### src/rtl/mii_frame_rx_if.sv
// Receive-side bundle for mii_frame_rx: PHY symbol inputs plus the byte stream and eof status.
// master drives the PHY pins and consumes the stream; slave is the receiver itself.
`timescale 1ns/1ps
interface mii_frame_rx_if #(
  parameter int SYM_W = 2,
  parameter int LEN_W = 11
);
  logic             crs_dv;
  logic [SYM_W-1:0] rxd;
  logic             rx_er;
  logic             sof;
  logic             vld;
  logic [7:0]       byte_out;
  logic             eof;
  logic [LEN_W-1:0] len_out;
  logic             err_rxer;
  logic             err_len;
  logic             err_align;
  logic             err_fcs;
  logic             frame_ok;

  modport master (
    output crs_dv, rxd, rx_er,
    input  sof, vld, byte_out, eof, len_out,
    input  err_rxer, err_len, err_align, err_fcs, frame_ok
  );

  modport slave (
    input  crs_dv, rxd, rx_er,
    output sof, vld, byte_out, eof, len_out,
    output err_rxer, err_len, err_align, err_fcs, frame_ok
  );
endinterface

### src/rtl/mii_frame_rx.sv
// RMII/MII receive front end: packs symbols into bytes, strips preamble/SFD, streams frame bytes
// with sof/vld/eof and per-frame status. Define MII_RX_FCS_CHECK_EN to build the CRC-32 FCS check.
`timescale 1ns/1ps
module mii_frame_rx #(
  parameter int SYM_W   = 2,
  parameter int MIN_LEN = 64,
  parameter int MAX_LEN = 1518,
  parameter int LEN_W   = 11
) (
  input  logic           clk50,
  input  logic           rst_n,
  mii_frame_rx_if.slave  bus
);
  localparam int NSYM = 8 / SYM_W;
  localparam int PH_W = $clog2(NSYM);
  localparam logic [PH_W-1:0]  PH_LAST = PH_W'(NSYM - 1);
  localparam logic [LEN_W-1:0] LEN_MIN = LEN_W'(MIN_LEN);
  localparam logic [LEN_W-1:0] LEN_MAX = LEN_W'(MAX_LEN);
  localparam logic [LEN_W-1:0] LEN_SAT = LEN_W'(MAX_LEN + 1);

  typedef enum logic [1:0] {IDLE, PREAM, DATA, DROP} state_t;

  state_t            state_reg;
  logic              dv_d_reg;
  logic [PH_W-1:0]   phase_reg;
  logic [7:0]        sr_reg;
  logic [LEN_W-1:0]  len_reg;
  logic              rxer_reg;
  logic              len_err_reg;
  logic              sof_pend_reg;

  logic              rise;
  logic              fall;
  logic              byte_done;
  logic [7:0]        sr_next;
  logic              eof_len_err;
  logic              eof_align;
  logic              fcs_bad;

  assign rise        = bus.crs_dv & ~dv_d_reg;
  assign fall        = ~bus.crs_dv & dv_d_reg;
  assign sr_next     = {bus.rxd, sr_reg[7:SYM_W]};
  // The rising-edge symbol is always phase 0, so a byte can only finish on a continuing cycle.
  assign byte_done   = bus.crs_dv & dv_d_reg & (phase_reg == PH_LAST);
  assign eof_len_err = len_err_reg | (len_reg < LEN_MIN) | (len_reg > LEN_MAX);
  assign eof_align   = (phase_reg != '0);

`ifdef MII_RX_FCS_CHECK_EN
  logic [31:0] crc_reg;
  logic [31:0] crc_rev;

  function automatic logic [31:0] crc_byte(input logic [31:0] c, input logic [7:0] d);
    logic [31:0] r;
    r = c;
    for (int i = 0; i < 8; i++) begin
      if (r[0] ^ d[i]) r = (r >> 1) ^ 32'hEDB88320;
      else             r = r >> 1;
    end
    return r;
  endfunction

  always_ff @(posedge clk50 or negedge rst_n) begin
    if (!rst_n) begin
      crc_reg <= '0;
    end else if (rise) begin
      crc_reg <= '1;
    end else if (byte_done && state_reg == DATA) begin
      crc_reg <= crc_byte(crc_reg, sr_next);
    end
  end

  // The shift register is reflected; the good-frame residue is quoted in normal bit order.
  for (genvar gi = 0; gi < 32; gi++) begin : g_crc_rev
    assign crc_rev[gi] = crc_reg[31 - gi];
  end

  assign fcs_bad = (crc_rev != 32'hC704DD7B);
`else
  assign fcs_bad = 1'b0;
`endif

  always_ff @(posedge clk50 or negedge rst_n) begin
    if (!rst_n) begin
      state_reg     <= IDLE;
      dv_d_reg      <= 1'b0;
      phase_reg     <= '0;
      sr_reg        <= '0;
      len_reg       <= '0;
      rxer_reg      <= 1'b0;
      len_err_reg   <= 1'b0;
      sof_pend_reg  <= 1'b0;
      bus.sof       <= 1'b0;
      bus.vld       <= 1'b0;
      bus.byte_out  <= '0;
      bus.eof       <= 1'b0;
      bus.len_out   <= '0;
      bus.err_rxer  <= 1'b0;
      bus.err_len   <= 1'b0;
      bus.err_align <= 1'b0;
      bus.err_fcs   <= 1'b0;
      bus.frame_ok  <= 1'b0;
    end else begin
      bus.sof      <= 1'b0;
      bus.vld      <= 1'b0;
      bus.eof      <= 1'b0;
      bus.frame_ok <= 1'b0;
      dv_d_reg     <= bus.crs_dv;

      if (fall) begin
        phase_reg <= '0;
        if (state_reg == DATA) begin
          bus.eof       <= 1'b1;
          bus.len_out   <= len_reg;
          bus.err_rxer  <= rxer_reg;
          bus.err_len   <= eof_len_err;
          bus.err_align <= eof_align;
          bus.err_fcs   <= fcs_bad;
          bus.frame_ok  <= ~(rxer_reg | eof_len_err | eof_align | fcs_bad);
        end
        state_reg <= IDLE;
      end else if (rise) begin
        state_reg    <= PREAM;
        phase_reg    <= PH_W'(1);
        sr_reg       <= sr_next;
        len_reg      <= '0;
        rxer_reg     <= 1'b0;
        len_err_reg  <= 1'b0;
        sof_pend_reg <= 1'b0;
      end else if (bus.crs_dv) begin
        sr_reg    <= sr_next;
        phase_reg <= (phase_reg == PH_LAST) ? '0 : phase_reg + PH_W'(1);
        case (state_reg)
          PREAM: begin
            if (bus.rx_er) begin
              state_reg <= DROP;
            end else if (byte_done) begin
              if (sr_next == 8'hD5) begin
                state_reg    <= DATA;
                sof_pend_reg <= 1'b1;
              end else if (sr_next != 8'h55) begin
                state_reg <= DROP;
              end
            end
          end
          DATA: begin
            if (bus.rx_er) rxer_reg <= 1'b1;
            if (byte_done) begin
              if (len_reg != LEN_SAT) len_reg <= len_reg + LEN_W'(1);
              // Bytes past MAX_LEN are counted but never emitted.
              if (len_reg < LEN_MAX) begin
                bus.vld      <= 1'b1;
                bus.sof      <= sof_pend_reg;
                bus.byte_out <= sr_next;
                sof_pend_reg <= 1'b0;
              end else begin
                len_err_reg <= 1'b1;
              end
            end
          end
          default: ;
        endcase
      end
    end
  end
endmodule

### src/flat_wrapper.sv
// flat-port wrapper written by rule: the top's interface ports become plain ports
module mii_frame_rx_flat 
#(
  parameter int SYM_W   = 2,
  parameter int MIN_LEN = 64,
  parameter int MAX_LEN = 1518,
  parameter int LEN_W   = 11
)
  (clk50, rst_n, bus_crs_dv, bus_rxd, bus_rx_er, bus_sof, bus_vld, bus_byte_out, bus_eof, bus_len_out, bus_err_rxer, bus_err_len, bus_err_align, bus_err_fcs, bus_frame_ok);
  mii_frame_rx_if #(.SYM_W(SYM_W), .LEN_W(LEN_W)) bus_i ();
  input  logic clk50;
  input  logic rst_n;
  input wire logic [$bits(bus_i.crs_dv)-1:0] bus_crs_dv;
  input wire logic [$bits(bus_i.rxd)-1:0] bus_rxd;
  input wire logic [$bits(bus_i.rx_er)-1:0] bus_rx_er;
  output wire logic [$bits(bus_i.sof)-1:0] bus_sof;
  output wire logic [$bits(bus_i.vld)-1:0] bus_vld;
  output wire logic [$bits(bus_i.byte_out)-1:0] bus_byte_out;
  output wire logic [$bits(bus_i.eof)-1:0] bus_eof;
  output wire logic [$bits(bus_i.len_out)-1:0] bus_len_out;
  output wire logic [$bits(bus_i.err_rxer)-1:0] bus_err_rxer;
  output wire logic [$bits(bus_i.err_len)-1:0] bus_err_len;
  output wire logic [$bits(bus_i.err_align)-1:0] bus_err_align;
  output wire logic [$bits(bus_i.err_fcs)-1:0] bus_err_fcs;
  output wire logic [$bits(bus_i.frame_ok)-1:0] bus_frame_ok;
  assign bus_i.crs_dv = bus_crs_dv;
  assign bus_i.rxd = bus_rxd;
  assign bus_i.rx_er = bus_rx_er;
  assign bus_sof = bus_i.sof;
  assign bus_vld = bus_i.vld;
  assign bus_byte_out = bus_i.byte_out;
  assign bus_eof = bus_i.eof;
  assign bus_len_out = bus_i.len_out;
  assign bus_err_rxer = bus_i.err_rxer;
  assign bus_err_len = bus_i.err_len;
  assign bus_err_align = bus_i.err_align;
  assign bus_err_fcs = bus_i.err_fcs;
  assign bus_frame_ok = bus_i.frame_ok;
  mii_frame_rx #(.SYM_W(SYM_W), .MIN_LEN(MIN_LEN), .MAX_LEN(MAX_LEN), .LEN_W(LEN_W)) u_core (.clk50(clk50), .rst_n(rst_n), .bus(bus_i));
endmodule
### config.mk
export PLATFORM = ihp-sg13g2
export DESIGN_NAME = mii_frame_rx_flat
export DESIGN_NICKNAME = d
export VERILOG_FILES = /design/src/rtl/mii_frame_rx_if.sv /design/src/rtl/mii_frame_rx.sv /design/src/flat_wrapper.sv
export SDC_FILE = /design/constraint.sdc
export NUM_CORES = 1
export LEC_CHECK = 0
export BUFFER_PORTS_ARGS = -buffer_cell sg13g2_buf_4
export CAP_MARGIN = 20
export CORE_UTILIZATION = 41
export CTS_CLUSTER_DIAMETER = 80
export DETAILED_ROUTE_END_ITERATION = 10
export REMOVE_ABC_BUFFERS = 1
export SYNTH_ARGS = -nofsm -noshare
export SYNTH_HDL_FRONTEND = slang
export SYNTH_SLANG_ARGS = --single-unit
### constraint.sdc
create_clock -name clk50 -period 1.8 [get_ports clk50]
set_clock_uncertainty 0.1 [all_clocks]
set_input_delay 0.36 -clock clk50 [delete_from_list [all_inputs] [get_ports clk50]]
set_output_delay 0.36 -clock clk50 [all_outputs]
set_load 0.02 [all_outputs]
-- Word-level counts from Yosys, hierarchy flattened
Cells that the tools add are included.
Widths: inputs -> output; s select.
- ROM bits: 0
- register bits: 53
- memories kept: 0
- RAM bits: 0
- latch bits: 0
- input bits: 6
- eq/ne operators: 12
- multiplexer cells: 52
- bitwise logic cells: 13
- add/sub/neg operators: 2
- reductions and logical operators: 19
- $lt $le $gt $ge: 3
- shifts and indexed selects: 0
- divide/modulo/power cells: 0
- $mul: 0
- operators with widths (cell ; count):
    $mux 11 ; 5
    $mux 1 ; 32
    $mux 2 ; 12
    $mux 8 ; 2
    $reduce_bool 2->1 ; 6
    $add 11x1->11 const B ; 1
    $gt 11x11->1 const B ; 1
    $lt 11x11->1 const B ; 1
    $lt 11x7->1 const B ; 1
    $ne 11x11->1 const B ; 1
    $reduce_and 5->1 ; 2
    $ne 3x1->1 const B ; 3
    $reduce_bool 3->1 ; 3
    $eq 8x8->1 const B ; 1
    $ne 8x7->1 const B ; 1
    $reduce_and 4->1 ; 2
    $reduce_and 8->1 ; 1
    $ne 3x2->1 const B ; 2
    $reduce_and 6->1 ; 1
    $not 1->1 ; 5
    $reduce_bool 5->1 ; 1
    $and 1x1->1 ; 4
    $eq 2x2->1 const B ; 2
    $or 1x1->1 ; 4
    6 further kinds ; 7

-- Depth between registers and ports, before layout
Gate-level depths: netlist of run 1.
- depth after elaboration: 9
- gate-level depth with buffers: 7
- gate-level depth less buffers: 5

-- Least setup slack after synthesis of run 1
Ideal clock, no wire load.
- path kind: input to register
- from: input port bus_crs_dv
- to: register u_core.len_reg[8]
- data required time: 1582 ps
- arrival time: 1101 ps
- stages on the path: 5
- setup slack: 481 ps
- buffers on the path: 1
- path through: buf_8 -> nand3_1 -> nor4_2 -> nand3_1 -> mux2_1
- cells in the longest elaborated chain, start to end: 4
- elaborated cells on any way between the ends: 12
- ends and longest elaborated chain (item ; RTL line ; source):
    start, declared ; flat_wrapper.sv:13 ; input wire logic [$bits(bus_i.crs_dv)-1:0] bus_crs_dv;
    $and 1x1->1 or $not 1->1 (tied branches) ; mii_frame_rx.sv:44, mii_frame_rx.sv:41 ;
    $and 1x1->1, on equally long branches ; mii_frame_rx.sv:44, mii_frame_rx.sv:41 ;
    $reduce_bool 2->1 (no line) or $not 1->1 (tied branches) ; n/a ;
    $reduce_and 5->1 (no line) ; n/a ;
    end signal, assigned ; mii_frame_rx.sv:148 ; if (len_reg != LEN_SAT) len_reg <= len_reg + LEN_W'(1);
    end, declared ; mii_frame_rx.sv:27 ; logic [LEN_W-1:0] len_reg;
Several ways; a longest one is shown, not always the timed one.
A chain may end at the register's enable or synchronous reset.

-- Worst setup path after layout of run 1
- from: register u_core.len_reg[6]
- to: register, netlist name u_core.bus.byte_out[5]
- cells in the longest elaborated chain, start to end: 2
- ends and longest elaborated chain (item ; RTL line ; source):
    $lt 11x11->1 ; mii_frame_rx.sv:150 ; if (len_reg < LEN_MAX) begin
    $reduce_and 6->1 (no line) ; n/a ;
Every way passes these cells.

==> results.json, run 1 <==
{
  "status": "finished, final reports clean",
  "synthCells": 202,
  "grt_pass1_vias": 1641,
  "end_kind": "flop",
  "clk_path_buf_depth": 2,
  "setup.worst_path.class": "flop to flop",
  "syn_avg_cell_area_um2": 20.43,
  "tightest_slew_ns": 0.2867,
  "rows": 26,
  "syn2layout_area_growth_pct": 16.10,
  "wl_per_cell_um": 24.63,
  "startpoint_type": "flop",
  "synth_top_area_share_pct": 60.55,
  "routed_wl_mm": 6.329,
  "required_ns": 1.82,
  "min-delay-start": "u_core.len_err_reg",
  "die_w_um": 135.3,
  "cts_root_buf": "buf_4",
  "design_area_mm2": 0.004790,
  "r2r_setup_slack_ns": 0.42,
  "synth_area_leaders": "dfrbpq_1, mux2_1, nand2_1",
  "final-setup-viol-count": 0,
  "grt_overflow": 0,
  "stdcell_count": 257,
  "drtIter0Drc": 118,
  "final_hold_viol_count": 0,
  "post_drt_via_cell_ratio": 6.300,
  "synth_top_area_cell": "dfrbpq_1",
  "maxCapViolations": 0,
  "r2r_cells": 5,
  "drive_gt1_share_pct": 16.34,
  "critPathArrivalTime_ns": 1.40,
  "cp_top_family": "simple AND/OR/NAND/NOR gates",
  "hold_path.class": "flop to flop",
  "die_h_um": 135.3,
  "grt_pass1_wl_mm": 10.36,
  "fillers": 554,
  "period_minus_slack_ns": 1.378,
  "drv_fanout": 0,
  "start_util_pct": 42.05,
  "cts_buffers": 9,
  "finalPower_uw": 2210,
  "clk_latency_ns": 0.24,
  "drt_first_pass_iters": 4,
  "hold_depth": 1,
  "slowest_delay_ns": 0.27,
  "cts_resized": 0,
  "hpwlAfterDp_mm": 4.802,
  "regArea_mm2": 0.002498,
  "leakage_uw": 0.3419,
  "fmax_mhz": 725.4,
  "numClockSinks": 51,
  "power.clock.fraction_pct": 19.7,
  "p_seq_share_pct": 73.7,
  "ctsHoldBuffers": 0,
  "path_buf_inv": 1,
  "htreeDepth": 3,
  "crit_chain": "and4_1 > and2_1 > a21o_1 > buf_1 > mux2_1",
  "relSlewSlack_pct": 88.56,
  "antenna_left": 0,
  "fin_ws_ns": 0.4215,
  "multi_input_area_mm2": 0.001501,
  "path_max_fanout": 8,
  "grt_max_degree": 9,
  "syn_area_mm2": 0.004126,
  "slew_viol_final": 0,
  "p_int_uw": 1868,
  "yosysUniqueCellTypes": 26,
  "cts_tree": "done",
  "place_ws_ns": 0.3370,
  "hold-path-endpoint": "u_core.bus.frame_ok",
  "power_density_mw_per_mm2": 461.3,
  "vias": 1619,
  "ys_seq_area_share_pct": 60.55,
  "ioPinCount": 33,
  "drc": 0,
  "yosysWarnings": 1,
  "rsz0062_at_grt": "false",
  "placed_area_mm2": 0.004632,
  "dieArea_mm2": 0.01831,
  "tapCellCount": 0,
  "diodes": 0,
  "critical_path.slowest_cell": "dfrbpq_1",
  "tns_ns": 0,
  "cts.reportedPaths.clkPinSlew_ns": 0.05,
  "antenna_found_initial": 0,
  "p_sw_share_pct": 15.47,
  "timing.rr.end": "u_core.bus.byte_out[5]",
  "ys_seq_elements": 51,
  "nets": 260,
  "r2r_start": "u_core.len_reg[6]",
  "p_sw_uw": 341.9,
  "grt_usage_pct": 5.211,
  "place_inst": 243,
  "cts_setup_buffers": 0,
  "p_comb_share_pct": 6.6,
  "port_buffers": 31,
  "gp_congestion": 0.4527,
  "ir_drop_mv": 3.342,
  "core_mm2": 0.009812,
  "post-route-period-util_pct": 76.58
}
## metrics by stage
stage | util, % | hold WS, ns
3_5_place_dp | 47.21 | 0.1693
3_3_place_gp | 47.21 | 0.1652
2_1_floorplan | - | 0.1505
5_1_grt | 48.82 | 0.1795
6_report | 48.82 | 0.1781
4_1_cts | 48.82 | 0.1825
## placed cells by master (no fill, tap or decap), drive strengths merged, types with 4 or more instances in the layout
master,count
a21oi,9
and2,4
buf,58
dfrbpq,51
inv,13
mux2,27
nand2,19
nand3,6
nor2,14
nor2b,6
nor3,6
nor4,6
o21ai,14
xnor2,4
## power by group through the flow
| stage | sequential [uW] | combinational [uW] | clock (uW) |
|---|---|---|---|
| 3_5_place_dp | 1650 | 147 | 0 |
| 6_report | 1630 | 146 | 436 |
| 5_1_grt | 1630 | 160 | 498 |
| 4_1_cts | 1630 | 148 | 450 |
| 2_1_floorplan | 1660 | 57.4 | 0 |
| 3_3_place_gp | 1650 | 146 | 0 |
## synthesized netlist by cell type
master    instances
nor2_1           14
tielo             1
dfrbpq_1         51
xnor2_1           4
nand3b_1          3
o21ai_1          14
buf_8             1
a21o_1            2
inv_1             8
nand4_1           3
nor3_1            6
a221oi_1          1
and2_1            4
mux2_1           27
or2_1             2
nand2b_1          3
or4_1             2
a21oi_1           9
nand3_1           6
nand2_1          19
buf_2             1
nor2b_1           6
nor4_1            5
and4_1            3
buf_1             6
nor4_2            1
## kinds of logic (layout without fill, tap and decap cells)
kind of cell / count (synthesis) / in the layout / share of synthesized area, %
AND/OR/NAND/NOR: 77 / 77 / 17.06
flip-flops: 51 / 51 / 60.55
multiplexers: 27 / 27 / 11.87
AO/OA/AOI/OAI: 26 / 26 / 6.025
buffers and inverters: 16 / 71 / 2.902
XOR/XNOR: 4 / 4 / 1.407
other: 1 / 1 / 0.1759
## metal layers
metal | global-route usage, % | wire length (um)
Metal5 | 0 | 1
Metal2 | 13.32 | 3307
Metal3 | 8.116 | 2844
Metal4 | 0 | 175
## worst max path at each step
stage	from	endpoint	slack, ns	depth (start not counted)
6_report	u_core.len_reg[6]	u_core.bus.byte_out[5]	0.42	5
4_1_cts	u_core.len_reg[6]	u_core.bus.byte_out[5]	0.41	5
2_1_floorplan	bus_crs_dv	u_core.bus.err_len	0.30	3
3_3_place_gp	bus_crs_dv	u_core.bus.len_out[2]	0.32	5
5_1_grt	u_core.len_reg[2]	u_core.bus.byte_out[7]	0.29	6
3_5_place_dp	bus_crs_dv	u_core.bus.len_out[3]	0.34	5
## area by class of cell
cell class | instances | share of cell area [%]
Clock buffer | 9 | 2.727
Clock inverter | 5 | 0.5682
Inverter | 8 | 0.9091
Multi-Input combinational cell | 134 | 31.33
Sequential cell | 51 | 52.16
Tie cell | 1 | 0.1515
Timing Repair Buffer | 49 | 12.16
No activity file was read; power rests on OpenSTA's default activity.
==> run 2: changes to the inputs <==
Clock period 1.8 ns to 1.3 ns, I/O delays scaled along.
==> results.json, run 2 (synthesis gave the netlist of run 1 again) <==
{
  "syn2layout_area_growth_pct": 19.26,
  "p_int_uw": 2591,
  "fmax_mhz": 830.3,
  "core_mm2": 0.009812,
  "cts.reportedPaths.clkPinSlew_ns": 0.05,
  "clk_latency_ns": 0.23,
  "grt_pass1_vias": 1712,
  "setup.worst_path.class": "flop to flop",
  "busiest_layer": "Metal2",
  "ir_drop_mv": 5.147,
  "p_comb_share_pct": 6.9,
  "end_kind": "flop",
  "path_buf_inv": 1,
  "maxCapViolations": 0,
  "nets": 273,
  "wl_metal3_mm": 3.025,
  "period_minus_slack_ns": 1.204,
  "drv_fanout": 0,
  "utilization_pct": 50.15,
  "p_sw_uw": 472.4,
  "status": "finished, final reports clean",
  "htreeDepth": 3,
  "ctsHoldBuffers": 0,
  "use_metal4_pct": 0,
  "power.clock.fraction_pct": 19.5,
  "rows": 26,
  "slew_viol_final": 0,
  "cts_root_buf": "buf_4",
  "hold_ws_ns": 0.1130,
  "grt_overflow": 0,
  "die_h_um": 135.3,
  "wl_metal4_um": 211,
  "post_drt_via_cell_ratio": 6.107,
  "p_sw_share_pct": 15.42,
  "crit_chain": "and4_1 > and2_1 > a21o_1 > buf_4 > mux2_1",
  "grt_max_degree": 9,
  "port_buffers": 31,
  "die_w_um": 135.3,
  "power_density_mw_per_mm2": 622.7,
  "grt_pass1_wl_mm": 10.71,
  "use_metal3_pct": 8.452,
  "final-setup-viol-count": 0,
  "diodes": 0,
  "final_hold_viol_count": 0,
  "tapCellCount": 0,
  "leakage_uw": 0.3290,
  "drive_gt1_share_pct": 17.78,
  "cts_tree": "done",
  "start_util_pct": 42.05,
  "hold_path.class": "primary input to flop",
  "mostFrequentLayoutCell": "dfrbpq_1",
  "hpwlAfterDp_mm": 5.020,
  "required_ns": 1.32,
  "ioPinCount": 33,
  "wl_per_cell_um": 24.35,
  "path_max_fanout": 8,
  "drt_first_pass_iters": 4,
  "rsz0062_at_grt": "false",
  "antenna_found_initial": 0,
  "dieArea_mm2": 0.01831,
  "p_seq_share_pct": 73.6,
  "antenna_left": 0,
  "gp_congestion": 0.4543,
  "startpoint_type": "flop",
  "drc": 0,
  "metal2_usage_pct": 13.42,
  "drtIter0Drc": 113,
  "clk_path_buf_depth": 2,
  "routed_wl_mm": 6.574,
  "final_cell_mix": "dfrbpq_1, buf_4, mux2_1",
  "cts_buffers": 9,
  "tightest_slew_ns": 0.2690,
  "numClockSinks": 51,
  "grt_usage_pct": 5.329,
  "relSlewSlack_pct": 89.27,
  "post-route-period-util_pct": 92.64,
  "cp_top_family": "simple AND/OR/NAND/NOR gates",
  "place_inst": 255,
  "critical_path.slowest_cell": "dfrbpq_1",
  "critPathArrivalTime_ns": 1.22,
  "slowest_delay_ns": 0.24,
  "vias": 1649,
  "stdcell_count": 270,
  "wl_metal2_mm": 3.314
}
==> run 2: power groups by stage <==
| stage | clock network [uW] | logic, uW | registers [uW] |
|---|---|---|---|
| floorplan | 0 | 79.4 | 2300 |
| global placement | 0 | 212 | 2280 |
| detailed placement | 0 | 213 | 2290 |
| CTS | 620 | 216 | 2250 |
| global route | 675 | 232 | 2260 |
| finish | 598 | 212 | 2250 |
==> run 2: area by class of cell <==
type | instances | area [um2]
inverters | 8 | 43.55
multi-input cells | 134 | 1501
clock buffers | 9 | 130.6
flip-flops and latches | 51 | 2498
tie cells | 1 | 7.258
fillers | 566 | 4892
repair buffers | 62 | 713.1
clock inverters | 5 | 27.22
==> run 2: what timing repair did <==
| item | in CTS | in global routing |
|---|---|---|
| endpoints found under the setup margin | 0 | 1 |
| gates resized for setup | 0 | 0 |
| setup buffers | 0 | 1 |
==> run 2: worst paths after layout <==
kind                       slack (ns)  cells after the start                      to          startpoint
max reg2reg                       0.1                      5  u_core.bus.byte_out[6]   u_core.len_reg[5]
min in group asynchronous        0.13                      1     u_core.state_reg[0]               rst_n
min reg2reg                      0.18                      1     u_core.bus.frame_ok  u_core.len_err_reg
min                              0.11                      2       u_core.len_reg[1]          bus_crs_dv
max                               0.1                      5  u_core.bus.byte_out[6]   u_core.len_reg[5]
max in group asynchronous        0.63                      3    u_core.bus.err_align               rst_n
==> run 2: routing by layer <==
| metal | share of wire, % | vias to the layer above |
|---|---|---|
| Metal4 | 3.2 | 2 |
| Metal2 | 50 | 736 |
| Metal3 | 46 | 32 |
| Metal5 | 0.37 | - |
| Metal1 | - | 879 |
==> run 2: per-stage QoR <==
stage	cell area (um2)	setup TNS (ns)	worst slack (ns)	power [uW]
floorplan	4050	-1.264	-0.1845	2376
global placement	4756	0	0.09758	2496
detailed placement	4756	0	0.07950	2498
CTS	4913	0	0.07694	3090
global route	4921	0	0.005841	3169
finish	4921	0	0.09562	3064
